**config.mk**
```make
export PLATFORM = ihp-sg13g2
export DESIGN_NAME = register_write_arbiter
export DESIGN_NICKNAME = d
export VERILOG_FILES = /design/src/rtl/register_write_arbiter_pkg.sv /design/src/rtl/register_write_arbiter_picker.sv /design/src/rtl/register_write_arbiter.sv
export SDC_FILE = /design/constraint.sdc
export NUM_CORES = 1
export LEC_CHECK = 0
export BUFFER_PORTS_ARGS = -buffer_cell sg13g2_buf_4
export CAP_MARGIN = 0
export CORE_AREA = 20 20 83 86
export DETAILED_ROUTE_END_ITERATION = 10
export DIE_AREA = 0 0 103 106
export PLACE_DENSITY_LB_ADDON = 0.05
export SLEW_MARGIN = 20
export SYNTH_ARGS = -nofsm -noshare
export SYNTH_HDL_FRONTEND = slang
export SYNTH_SLANG_ARGS = --single-unit
```
**constraint.sdc**
```tcl
create_clock -name clock -period 1.2 [get_ports clock]
set_clock_uncertainty 0.1 [all_clocks]
set_input_delay 0.24 -clock clock [delete_from_list [all_inputs] [get_ports clock]]
set_output_delay 0.24 -clock clock [all_outputs]
set_load 0.02 [all_outputs]
```
**src/rtl/register_write_arbiter_pkg.sv**
```systemverilog
// Shared definitions for the register write arbiter: state encodings and
// default sizing for the requester count and register width.
package register_write_arbiter_pkg;

  localparam int NUM_REQ_DEF = 4;
  localparam int DATA_W_DEF  = 8;

  localparam logic [1:0] IDLE  = 2'd0;
  localparam logic [1:0] WRITE = 2'd1;
  localparam logic [1:0] CLEAR = 2'd2;

  typedef enum logic [1:0] {
    S_IDLE  = IDLE,
    S_WRITE = WRITE,
    S_CLEAR = CLEAR
  } arb_state_e;

endpackage

```
**src/rtl/register_write_arbiter_picker.sv**
```systemverilog
// Combinational round-robin picker: first set request at or after the pointer,
// wrapping modulo NUM_REQ. Shared with the bus arbiter.
module round_robin_picker
  import register_write_arbiter_pkg::*;
#(
  parameter int NUM_REQ = NUM_REQ_DEF,
  parameter int PTR_W   = $clog2(NUM_REQ)
) (
  input  logic [NUM_REQ-1:0] i_req,
  input  logic [PTR_W-1:0]   i_ptr,
  output logic [NUM_REQ-1:0] o_pick,
  output logic [PTR_W-1:0]   o_idx,
  output logic               o_any
);

  logic [PTR_W-1:0] w_cand;
  logic             w_found;

  always_comb begin
    o_pick  = '0;
    o_idx   = '0;
    w_cand  = '0;
    w_found = 1'b0;
    for (int k = 0; k < NUM_REQ; k++) begin
      w_cand = PTR_W'((int'(i_ptr) + k) % NUM_REQ);
      if (!w_found && i_req[w_cand]) begin
        w_found        = 1'b1;
        o_idx          = w_cand;
        o_pick[w_cand] = 1'b1;
      end
    end
    o_any = w_found;
  end

endmodule

```
**src/rtl/register_write_arbiter.sv**
```systemverilog
// Round-robin write arbiter in front of a shared register: grants one
// requester at a time, supports locked bursts and a one-cycle clear path.
module register_write_arbiter
  import register_write_arbiter_pkg::*;
#(
  parameter int NUM_REQ = NUM_REQ_DEF,
  parameter int DATA_W  = DATA_W_DEF
) (
  input  logic                      clock,
  input  logic                      clear_n,
  input  logic [NUM_REQ-1:0]        req,
  input  logic [NUM_REQ-1:0]        lock,
  input  logic [NUM_REQ*DATA_W-1:0] wdata,
  input  logic                      clr_req,
  output logic [NUM_REQ-1:0]        grant,
  output logic [NUM_REQ-1:0]        ack,
  output logic                      clr_ack,
  output logic [DATA_W-1:0]         reg_d,
  output logic                      reg_clock_enable,
  output logic                      reg_clear,
  output logic                      busy
);

  localparam int               PTR_W = $clog2(NUM_REQ);
  localparam logic [PTR_W-1:0] LAST  = PTR_W'(NUM_REQ - 1);

  arb_state_e         r_state;
  logic [NUM_REQ-1:0] r_grant;
  logic [PTR_W-1:0]   r_owner;
  logic [PTR_W-1:0]   r_ptr;

  arb_state_e         w_state_nxt;
  logic [NUM_REQ-1:0] w_grant_nxt;
  logic [PTR_W-1:0]   w_owner_nxt;
  logic [PTR_W-1:0]   w_ptr_nxt;
  logic [PTR_W-1:0]   w_ptr_inc;
  logic [NUM_REQ-1:0] w_pick;
  logic [PTR_W-1:0]   w_idx;
  logic               w_any;

  round_robin_picker #(
    .NUM_REQ (NUM_REQ),
    .PTR_W   (PTR_W)
  ) u_picker (
    .i_req  (req),
    .i_ptr  (r_ptr),
    .o_pick (w_pick),
    .o_idx  (w_idx),
    .o_any  (w_any)
  );

  assign w_ptr_inc = (r_owner == LAST) ? '0 : r_owner + 1'b1;
  assign grant     = r_grant;
  assign busy      = (r_state != S_IDLE);

  always_ff @(posedge clock or negedge clear_n) begin
    if (!clear_n) begin
      r_state <= S_IDLE;
      r_grant <= '0;
      r_owner <= '0;
      r_ptr   <= '0;
    end else begin
      r_state <= w_state_nxt;
      r_grant <= w_grant_nxt;
      r_owner <= w_owner_nxt;
      r_ptr   <= w_ptr_nxt;
    end
  end

  // Register-side outputs are combinational so a reset or a dropped req
  // suppresses the write within the same cycle.
  always_comb begin
    w_state_nxt      = r_state;
    w_grant_nxt      = r_grant;
    w_owner_nxt      = r_owner;
    w_ptr_nxt        = r_ptr;
    ack              = '0;
    clr_ack          = 1'b0;
    reg_d            = '0;
    reg_clock_enable = 1'b0;
    reg_clear        = 1'b0;
    unique case (r_state)
      S_IDLE: begin
        if (clr_req) begin
          w_state_nxt = S_CLEAR;
        end else if (w_any) begin
          w_state_nxt = S_WRITE;
          w_grant_nxt = w_pick;
          w_owner_nxt = w_idx;
        end
      end
      S_WRITE: begin
        reg_d            = wdata[r_owner*DATA_W +: DATA_W];
        reg_clock_enable = req[r_owner];
        ack[r_owner]     = req[r_owner];
        if (!(req[r_owner] && lock[r_owner])) begin
          w_state_nxt = S_IDLE;
          w_grant_nxt = '0;
          w_ptr_nxt   = w_ptr_inc;
        end
      end
      S_CLEAR: begin
        reg_clear   = 1'b1;
        clr_ack     = 1'b1;
        w_state_nxt = S_IDLE;
      end
      default: begin
        w_state_nxt = S_IDLE;
        w_grant_nxt = '0;
      end
    endcase
  end

endmodule

```
==> results of run 1 <==
[flip-flops by register name (all words and copies together), names as in the netlist]
name,count
r_owner,2
grant,4
r_state,2
r_ptr,2
[area by class of cell]
| cell class | instances | area share, % |
|---|---|---|
| timing repair buffer | 86 | 40.1 |
| multi-input combinational | 83 | 40.1 |
| inverter | 8 | 1.58 |
| sequential | 10 | 17.2 |
| clock buffer | 3 | 0.951 |
[kinds of logic after synthesis]
| logic type | Yosys count | synth area share [%] |
|---|---|---|
| AOI/OAI and AO/OA | 27 | 15.6 |
| xor gates and xnor gates | 1 | 0.822 |
| muxes | 12 | 23.6 |
| and+or+nand+nor | 43 | 22.8 |
| DFF | 10 | 27.8 |
| buffers and inverters | 16 | 9.35 |
[what timing repair did]
item	CTS	global route
gates resized for setup	11	5
endpoints found under the setup margin	13	19
setup buffers	3	3
hold buffers	0	0
pin swaps	0	1
[critical path, stage by stage (launching register included)]
cell      delay [ps]
dfrbpq_2         220
mux4_1           230
nand2_2          120
nor3_2           100
buf_4            130
[layout by cell type (no fill, tap or decap)]
| cell | netlist | layout |
|---|---|---|
| nor3_2 | 0 | 4 |
| and2_1 | 9 | 9 |
| nand2_1 | 8 | 7 |
| dfrbpq_2 | 0 | 2 |
| or2_1 | 2 | 2 |
| or3_1 | 1 | 1 |
| a21o_1 | 4 | 4 |
| dfrbpq_1 | 10 | 8 |
| mux2_1 | 2 | 2 |
| inv_1 | 8 | 7 |
| nor2b_1 | 3 | 3 |
| buf_8 | 1 | 4 |
| buf_2 | 1 | 8 |
| or3_2 | 1 | 1 |
| a221oi_1 | 1 | 1 |
| nor3_1 | 5 | 1 |
| a22oi_1 | 6 | 6 |
| xor2_1 | 1 | 1 |
| nor2_1 | 3 | 3 |
| buf_4 | 1 | 62 |
| buf_1 | 4 | 15 |
| nand4_1 | 1 | 1 |
| a21oi_1 | 7 | 6 |
| nand3_1 | 2 | 2 |
| nand2b_1 | 4 | 4 |
| inv_2 | 0 | 1 |
| nor2b_2 | 2 | 2 |
| mux4_1 | 10 | 10 |
| o21ai_1 | 9 | 9 |
| nor4_2 | 1 | 1 |
| a21oi_2 | 0 | 1 |
| nand2_2 | 1 | 2 |
[worst max path at each step]
stage,start,end,slack (ps),cells past startpoint
floorplan,r_owner[0]$_DFFE_PN0P_,reg_d[1],30,4
global placement,req[3],grant[1]$_DFFE_PN0P_,-80,7
detailed placement,req[3],grant[1]$_DFFE_PN0P_,-100,7
CTS,r_owner[0]$_DFFE_PN0P_,ack[0],-90,4
global route,r_owner[0]$_DFFE_PN0P_,ack[3],-150,4
finish,r_owner[0]$_DFFE_PN0P_,ack[3],-90,4
[routing by layer]
metal	share of wire, %	track usage, %	vias to the layer above	wire length, um
Metal1	-	-	578	-
Metal2	55	18.4	505	2920
Metal3	43	10.5	16	2260
Metal4	1.5	0	0	81
Metal5	0	0	-	0
[power breakdown]
part           total (mW)  internal [mW]  switching [mW]
Clock               0.112         0.0496          0.0619
Sequential          0.734          0.632           0.102
Combinational        1.50          0.882           0.616
Total                2.34           1.56           0.779
[stage by stage]
step	setup slack, ps	setup TNS [ps]	power, mW
2_1_floorplan	26.2	0	1.67
3_3_place_gp	-77.3	-107	2.07
3_5_place_dp	-104	-143	2.11
4_1_cts	-88.9	-748	2.30
5_1_grt	-152	-1560	2.48
6_report	-85.6	-730	2.34
==> results.sh, run 1 <==
export IMPL_finalNonFillerCells=190
export IMPL_drv_slew=0
export IMPL_power_density_nw_per_um2=818
export IMPL_holdCritStartpoint="clr_req"
export IMPL_r2r_setup_slack_ps=50
export IMPL_drt_iter0_markers=68
export IMPL_design_area_sq_um=2860
export IMPL_critPathCaptureType="output pin"
export IMPL_ys_top_cells_by_count="10 x dfrbpq_1, 10 x mux4_1, 9 x and2_1, 9 x o21ai_1"
export IMPL_ys_flop_type="dfrbpq_1"
export IMPL_antenna_found_initial=0
export IMPL_syn_avg_cell_area_sq_um=16.2
export IMPL_drive_above_1_share_pct=46.3
export IMPL_crit_path_start_kind="flip-flop"
export IMPL_ff2ff_path_depth=5
export IMPL_cp_max_fo=6
export IMPL_rsz0062_at_grt="true"
export IMPL_holdPathEnd="r_state[1]$_DFFE_PN0P_"
export IMPL_clock_latency_ps=150
export IMPL_synth_top_area_share_pct=27.8
export IMPL_crit_type="flip-flop to output pin"
export IMPL_diodes=0
export IMPL_dieArea_sq_um=10900
export IMPL_drv_fanout=0
export IMPL_syn_instance_count=109
export IMPL_yosysWarnings=1
export IMPL_fill_cells=157
export IMPL_drtPass1Iterations=4
export IMPL_clockBufferDepth=2
export IMPL_grt_max_degree=9
export IMPL_violations="negative setup slack"
export IMPL_fin_crit_sh_pct=107
export IMPL_synth_seq_cells=10
export IMPL_syn_area_sq_um=1770
export IMPL_grt_pass1_vias=1209
export IMPL_ioPinCount=63
export IMPL_finalSetupViolations=13
export IMPL_cts_inserted_buffers=3
export IMPL_ys_seq_area_share_pct=27.8
export IMPL_yosysTopAreaCell="dfrbpq_1"
export IMPL_maxCapViolations=0
export IMPL_setup_ws_ps=-85.6
export IMPL_synth_nets=152
export IMPL_h_tree_depth=1
export IMPL_vias=1099
export IMPL_max_freq_mhz=778
export IMPL_cts_tree="built"
export IMPL_status="finished with violations"
export IMPL_period_minus_slack_ps=1290
export IMPL_viasPerCell=5.78
export IMPL_p_leak_nw=87.1
export IMPL_taps=0
export IMPL_die_x_um=103
export IMPL_fp_coreArea_sq_um=3770
export IMPL_maxSlewHeadroom_pct=90.7
export IMPL_seqCellArea_sq_um=494
export IMPL_area_growth_pct=62.2
export IMPL_numPortBuffers=62
export IMPL_hold_depth=3
export IMPL_path_clk_slew_ps=50
export IMPL_multi_input_area_sq_um=1150
export IMPL_finish_utilization_pct=75.9
export IMPL_crit_arrival_ps=950
export IMPL_start_util_pct=46.8
export IMPL_overflow=0
export IMPL_drt_wl_total_um=5260
export IMPL_route_detailed_drc=0
export IMPL_wl_per_cell_um=27.7
export IMPL_gp_congestion=0.602
export IMPL_hold_viol=0
export IMPL_layout_nets=235
export IMPL_whs_ps=143
export IMPL_clkSinkCount=10
export IMPL_required_ps=860
export IMPL_dp_cells=182
export IMPL_synthDistinctLibCells=29
export IMPL_ant_nets=0
export IMPL_reg2reg_to="grant[1]$_DFFE_PN0P_"
export IMPL_root_buffer="buf_2"
export IMPL_irDropWorstVdd_v=0.00352
export IMPL_grt_usage_pct=6.94
export IMPL_rows=16
export IMPL_grt_pass1_wl_um=8380
export IMPL_dp_hpwl_um=4670
export IMPL_placed_area_sq_um=2710
export IMPL_yosys_top_cells_area="dfrbpq_1 28%, mux4_1 22%, and2_1 4.6%"
export IMPL_hold_class="primary input to flip-flop"
export IMPL_timing_rr_start="r_owner[0]$_DFFE_PN0P_"
export IMPL_worst_pin_slew_ps=232
export IMPL_die_y_um=106
Note: power is estimated with default switching activity, not from simulation.
==> run 2, diff against run 1 <==
--- a/config.mk
+++ b/config.mk
@@ -14,4 +14,5 @@
 export SLEW_MARGIN = 20
 export SYNTH_ARGS = -nofsm -noshare
 export SYNTH_HDL_FRONTEND = slang
+export SYNTH_HIERARCHICAL = 1
 export SYNTH_SLANG_ARGS = --single-unit
==> run 2 against run 1 <==
Hold slack worse by 11 ps. Fmax is 3.1% higher. Critical path type unchanged. Core utilization is 3.6 points higher. Worst setup slack better by 38 ps. Sequential share of layout area is 0.72 points lower. The run still ends with negative setup slack unresolved. Cell count is 6.3% higher. Largest cell class is now buffers.
==> results.sh, run 2 <==
export IMPL_hold_class="primary input to flip-flop"
export IMPL_drv_slew=0
export IMPL_layout_nets=247
export IMPL_clkPwrFrac_pct=4.3
export IMPL_ys_flop_type="dfrbpq_1"
export IMPL_power_density_nw_per_um2=885
export IMPL_viasPerCell=5.42
export IMPL_maxCapViolations=0
export IMPL_holdBufCountCts=0
export IMPL_pwr_share_seq_pct=28.8
export IMPL_ff2ff_path_depth=7
export IMPL_fin_crit_sh_pct=104
export IMPL_syn_instance_count=104
export IMPL_irDropWorstVdd_v=0.00509
export IMPL_root_buffer="buf_2"
export IMPL_drv_fanout=0
export IMPL_worst_pin_slew_ps=209
export IMPL_syn_avg_cell_area_sq_um=16.7
export IMPL_vias=1094
export IMPL_cp_max_fo=4
export IMPL_hold_viol=0
export IMPL_grt_pass1_vias=1150
export IMPL_finalSetupViolations=17
export IMPL_critPathSlowestCell="dfrbpq_2"
export IMPL_dp_hpwl_um=4700
export IMPL_status="finished with violations"
export IMPL_wl_per_cell_um=27.4
export IMPL_synth_nets=147
export IMPL_rows=16
export IMPL_drt_iter0_markers=59
export IMPL_synthDistinctLibCells=25
export IMPL_placed_area_sq_um=2790
export IMPL_yosysMostFrequentCell="and2_1"
export IMPL_reg2reg_to="grant[1]$_DFFE_PN0P_"
export IMPL_setup_ws_ps=-47.3
export IMPL_path_cells="mux2_1 -> buf_2 -> nand3_1 -> nor2_1 -> buf_4"
export IMPL_numPortBuffers=62
export IMPL_yosys_top_cells_area="dfrbpq_1 28%, mux4_1 20%, mux2_1 10%"
export IMPL_final_common_cell="buf_4"
export IMPL_holdCritStartpoint="clr_req"
export IMPL_maxSlewHeadroom_pct=91.7
export IMPL_drt_wl_total_um=5540
export IMPL_design_area_sq_um=3000
export IMPL_cts_inserted_buffers=3
export IMPL_drive_above_1_share_pct=42.6
export IMPL_syn_area_sq_um=1740
export IMPL_power_internal_mw=1.79
export IMPL_clkSinkCount=10
export IMPL_synth_top_area_share_pct=28.2
export IMPL_route_detailed_drc=0
export IMPL_die_y_um=106
export IMPL_p_leak_nw=81.5
export IMPL_critPathLaunch="r_owner[1]$_DFFE_PN0P_"
export IMPL_crit_type="flip-flop to output pin"
export IMPL_overflow=0
export IMPL_drtPass1Iterations=4
export IMPL_holdPathEnd="r_state[1]$_DFFE_PN0P_"
export IMPL_required_ps=860
export IMPL_swShare_pct=32.4
export IMPL_h_tree_depth=1
export IMPL_r2r_setup_slack_ps=-20
export IMPL_crit_path_start_kind="flip-flop"
export IMPL_area_growth_pct=72.7
export IMPL_period_minus_slack_ps=1250
export IMPL_diodes=0
export IMPL_fin_tns_setup_ps=-485
export IMPL_power_net_switching_uw=860
export IMPL_fp_coreArea_sq_um=3770
export IMPL_cpLargestDelayFamily="flip-flops"
export IMPL_timing_rr_start="r_owner[1]$_DFFE_PN0P_"
export IMPL_max_freq_mhz=802
export IMPL_yosysWarnings=4
export IMPL_cts_tree="built"
export IMPL_crit_arrival_ps=910
export IMPL_wl_metal3_um=2300
export IMPL_grt_pass1_wl_um=8240
export IMPL_ioPinCount=63
export IMPL_taps=0
export IMPL_path_clk_slew_ps=50
export IMPL_synth_seq_cells=10
export IMPL_metal2_length_um=3100
export IMPL_pre_cts_ws_ps=-111
export IMPL_violations="negative setup slack"
export IMPL_critPathCaptureType="output pin"
export IMPL_mostFrequentLayoutCells="58 x buf_4, 29 x buf_1, 14 x and2_1"
export IMPL_grt_max_degree=9
export IMPL_pwr_share_comb_pct=66.9
export IMPL_hold_depth=2
export IMPL_yosysTopAreaCell="dfrbpq_1"
export IMPL_clock_latency_ps=160
export IMPL_dieArea_sq_um=10900
export IMPL_critPathBufInv=2
export IMPL_die_x_um=103
export IMPL_largest_reg_flops=4
export IMPL_ys_seq_area_share_pct=28.2
export IMPL_clockBufferDepth=2
export IMPL_rsz0062_at_grt="true"
export IMPL_ant_nets=0
export IMPL_start_util_pct=46.0
export IMPL_grt_usage_pct=7.12
export IMPL_gp_congestion=0.617
export IMPL_antenna_found_initial=0
export IMPL_slowest_delay_ps=210
export IMPL_ys_top_cells_by_count="15 x and2_1, 10 x dfrbpq_1, 10 x mux2_1"
export IMPL_metal4_length_um=139
run 2: logic make-up after synthesis:
group | share of synthesized area [%]
xor+xnor | 0.836
mux | 30.2
buf+inv | 9.09
compound gates | 11.9
simple gates | 19.7
flops | 28.2
run 2: worst max-delay path by stage:
stage / cells past startpoint / slack, ps / endpoint
finish: 5 / -50 / ack[1]
global route: 5 / -120 / ack[1]
CTS: 5 / -60 / ack[1]
detailed placement: 6 / -110 / reg_d[5]
global placement: 5 / -10 / reg_d[2]
floorplan: 6 / 10 / grant[0]$_DFFE_PN0P_
run 2: final cells by class:
| class | instances | area, sq um |
|---|---|---|
| repair buffers | 102 | 1320 |
| inverters | 9 | 50.8 |
| clock buffers | 3 | 27.2 |
| fillers | 160 | 775 |
| multi-input cells | 78 | 1110 |
| flip-flops and latches | 10 | 495 |
run 2: power groups by stage:
stage / logic, mW / clock network (mW) / registers (mW)
after global placement: 1.51 / 0 / 0.770
after detailed placement: 1.56 / 0 / 0.775
after floorplan: 1.04 / 0 / 0.756
after global routing: 1.90 / 0.124 / 0.781
final: 1.78 / 0.114 / 0.764
after CTS: 1.69 / 0.114 / 0.761
run 2: repair_timing:
action | CTS | global route
pin swaps | 5 | 8
endpoints found under the hold margin | 0 | 0
setup endpoints to repair | 13 | 20
setup buffers | 6 | 4
gates resized for setup | 12 | 13
run 2: metrics by stage:
| stage | utilization, % | hold WS, ps | total power [mW] | instances |
|---|---|---|---|---|
| after floorplan | - | 201 | 1.80 | 104 |
| after global placement | 73.7 | 213 | 2.28 | 190 |
| after detailed placement | 73.8 | 213 | 2.33 | 191 |
| after CTS | 77.4 | 131 | 2.56 | 199 |
| after global routing | 79.5 | 123 | 2.80 | 202 |
| final | 79.5 | 132 | 2.65 | 202 |
run 2: routing by layer:
metal	part of all wire [%]	global-route usage (%)
Metal4	2.5	0
Metal3	41	10.2
Metal2	56	19.7
Metal5	0	0
run 2: worst register-to-register path, stage by stage, from the launching register on:
cell and delay, ps:
dfrbpq_2 220, mux2_1 180, and3_1 90, buf_1 70, o21ai_1 140, o21ai_1 80
buf_4 100, mux2_1 130
==> run 3, diff against run 2 <==
--- a/config.mk
+++ b/config.mk
@@ -5,11 +5,12 @@
 export SDC_FILE = /design/constraint.sdc
 export NUM_CORES = 1
 export LEC_CHECK = 0
+export ABC_AREA = 1
 export BUFFER_PORTS_ARGS = -buffer_cell sg13g2_buf_4
 export CAP_MARGIN = 0
-export CORE_AREA = 20 20 83 86
+export CORE_MARGIN = 20
+export CORE_UTILIZATION = 50
 export DETAILED_ROUTE_END_ITERATION = 10
-export DIE_AREA = 0 0 103 106
 export PLACE_DENSITY_LB_ADDON = 0.05
 export SLEW_MARGIN = 20
 export SYNTH_ARGS = -nofsm -noshare
==> run 3 against run 2 <==
The flow still finishes with violations (negative setup slack). Via count grew 96%. First-iteration DRC count grew to 3.5 times the previous value. Worst setup slack lost 190 ps. Highest routed layer is now Metal5.
==> results.sh, run 3 <==
export IMPL_viasPerCell=6.85
export IMPL_drv_slew=0
export IMPL_layout_nets=358
export IMPL_synth_nets=236
export IMPL_ant_nets=0
export IMPL_clock_latency_ps=160
export IMPL_taps=0
export IMPL_clkSinkCount=10
export IMPL_syn_instance_count=193
export IMPL_final_common_cell="buf_4"
export IMPL_placed_area_sq_um=3260
export IMPL_clockBufferDepth=2
export IMPL_grt_usage_pct=9.78
export IMPL_pre_cts_ws_ps=-142
export IMPL_drv_fanout=0
export IMPL_synthDistinctLibCells=24
export IMPL_ys_seq_area_share_pct=22.3
export IMPL_crit_type="flip-flop to flip-flop"
export IMPL_ys_top_cells_by_count="45 x nand2_1, 19 x nand3_1, 18 x nor2_1"
export IMPL_route_detailed_drc=0
export IMPL_numPortBuffers=62
export IMPL_worst_pin_slew_ps=192
export IMPL_die_x_um=106
export IMPL_grt_pass1_vias=1757
export IMPL_drive_above_1_share_pct=48.9
export IMPL_synth_seq_cells=10
export IMPL_muxShareOfSynthArea_pct=0
export IMPL_rsz0062_at_grt="true"
export IMPL_slowest_delay_ps=240
export IMPL_grt_max_degree=9
export IMPL_grt_pass1_wl_um=12000
export IMPL_maxCapViolations=0
export IMPL_synth_top_area_share_pct=22.3
export IMPL_finalSetupViolations=22
export IMPL_p_leak_nw=66.6
export IMPL_yosysTopAreaCell="dfrbpq_1"
export IMPL_yosys_top_cells_area="dfrbpq_1 22%, nand2_1 15%, nand2_2 8.4%"
export IMPL_timing_rr_start="r_ptr[0]$_DFFE_PN0P_"
export IMPL_yosysWarnings=4
export IMPL_crit_top_cell="nand2_2"
export IMPL_syn_area_sq_um=2200
export IMPL_root_buffer="buf_2"
export IMPL_ioPinCount=63
export IMPL_period_minus_slack_ps=1440
export IMPL_r2r_setup_slack_ps=-240
export IMPL_design_area_sq_um=3760
export IMPL_overflow=0
export IMPL_die_y_um=106
export IMPL_setup_ws_ps=-236
export IMPL_synth_xor_area_share_pct=1.32
export IMPL_fill_cells=80
export IMPL_required_ps=1150
export IMPL_diodes=0
export IMPL_area_growth_pct=70.9
export IMPL_status="finished with violations"
export IMPL_fp_coreArea_sq_um=3980
export IMPL_reg2reg_to="grant[2]$_DFFE_PN0P_"
export IMPL_synth_simple_gate_area_share_pct=47.3
export IMPL_fin_crit_sh_pct=120
export IMPL_cts_tree="built"
export IMPL_syn_avg_cell_area_sq_um=11.4
export IMPL_critPathCaptureType="flip-flop"
export IMPL_hold_class="primary input to async pin"
export IMPL_mostFrequentLayoutCells="57 x buf_4, 40 x buf_1, 33 x nand2_2"
export IMPL_drtPass1Iterations=4
export IMPL_path_cells="buf_8 -> inv_8 -> nand2_2 -> nand2_2 -> nand2_2 -> nand2_2 -> nor2_2 -> nand3_1 -> nand3_1 -> nand4_1 -> nand2_1"
export IMPL_rows=16
export IMPL_cts_inserted_buffers=3
export IMPL_max_freq_mhz=696
export IMPL_start_util_pct=55.3
export IMPL_yosysMostFrequentCell="nand2_1"
export IMPL_vias=2143
export IMPL_h_tree_depth=1
export IMPL_wl_per_cell_um=30.8
export IMPL_drt_iter0_markers=209
export IMPL_violations="negative setup slack"
export IMPL_dp_hpwl_um=5890
export IMPL_cp_max_fo=7
export IMPL_antenna_found_initial=0
export IMPL_hold_viol=0
export IMPL_dieArea_sq_um=11300
export IMPL_power_density_nw_per_um2=1000
export IMPL_irDropWorstVdd_v=0.0176
export IMPL_maxSlewHeadroom_pct=92.3
export IMPL_synth_compound_area_share_pct=15.7
export IMPL_ys_flop_type="dfrbpq_1"
export IMPL_largest_reg_flops=4
export IMPL_critPathSlowestCell="dfrbpq_2"
export IMPL_crit_arrival_ps=1380
export IMPL_synth_comb_area_leader="simple AND/OR/NAND/NOR gates"
export IMPL_path_clk_slew_ps=60
export IMPL_crit_path_start_kind="flip-flop"
export IMPL_ff2ff_path_depth=11
export IMPL_gp_congestion=0.501
export IMPL_drt_wl_total_um=9650
-- run 3: area by class of cell --
type	instances	area (sq um)	area share, %
Clock buffer	3	27.2	0.724
Inverter	21	151	4.01
Multi-Input combinational cell	156	1530	40.6
Sequential cell	10	497	13.2
Timing Repair Buffer	123	1560	41.4
-- run 3: worst max path at each step --
stage	endpoint	startpoint	cells after the start	slack (ps)
after global placement	grant[0]$_DFFE_PN0P_	req[3]	13	-50
final	grant[2]$_DFFE_PN0P_	r_ptr[0]$_DFFE_PN0P_	11	-240
after CTS	reg_d[5]	r_owner[1]$_DFFE_PN0P_	6	-90
after detailed placement	grant[2]$_DFFE_PN0P_	req[1]	11	-140
after floorplan	grant[0]$_DFFE_PN0P_	r_ptr[0]$_DFFE_PN0P_	12	10
after global routing	grant[2]$_DFFE_PN0P_	r_ptr[0]$_DFFE_PN0P_	11	-300
-- run 3: worst max-delay path, delay by kind of cell (launching register included) --
family                 cells  cell delay (ps)
buffers and inverters      2              150
AND/OR/NAND/NOR            9              810
flip-flops                 1              240
-- run 3: routing by layer --
layer / up-vias / global-route usage (%) / part of all wire [%] / routed length [um]
Metal1: 896 / - / - / -
Metal2: 999 / 30.3 / 52 / 5060
Metal3: 242 / 10.5 / 30 / 2910
Metal4: 6 / 1.19 / 17 / 1680
Metal5: - / 0 / 0.062 / 6
-- run 3: per-stage QoR --
| step | utilization (%) | setup TNS (ps) | cells | total power, mW | hold WS (ps) |
|---|---|---|---|---|---|
| final | 94.5 | -2880 | 313 | 3.76 | 166 |
| after detailed placement | 82.0 | -536 | 285 | 2.80 | 188 |
| after global routing | 94.5 | -4160 | 313 | 3.94 | 148 |
| after floorplan | - | 0 | 193 | 2.08 | 184 |
| after global placement | 82.0 | -236 | 285 | 2.68 | 179 |
| after CTS | 89.2 | -1130 | 305 | 3.19 | 150 |
-- run 3: power by group --
group	total (mW)	internal [mW]	switching [mW]
sequential	0.763	0.636	0.127
clock	0.127	0.0500	0.0772
combinational	2.87	1.26	1.61
total	3.76	1.94	1.82
-- run 3: kinds of logic (layout without fill, tap and decap cells) --
group	count (synthesis)	after routing
buffers and inverters	27	147
flip-flops	10	10
AO/OA/AOI/OAI	34	34
AND/OR/NAND/NOR	120	120
XOR/XNOR	2	2
-- run 3: timing repair --
action | in CTS | in global routing
setup buffers | 18 | 9
endpoints found under the setup margin | 20 | 20
pin swaps | 31 | 30
resized for setup | 35 | 28
hold buffers | 0 | 0
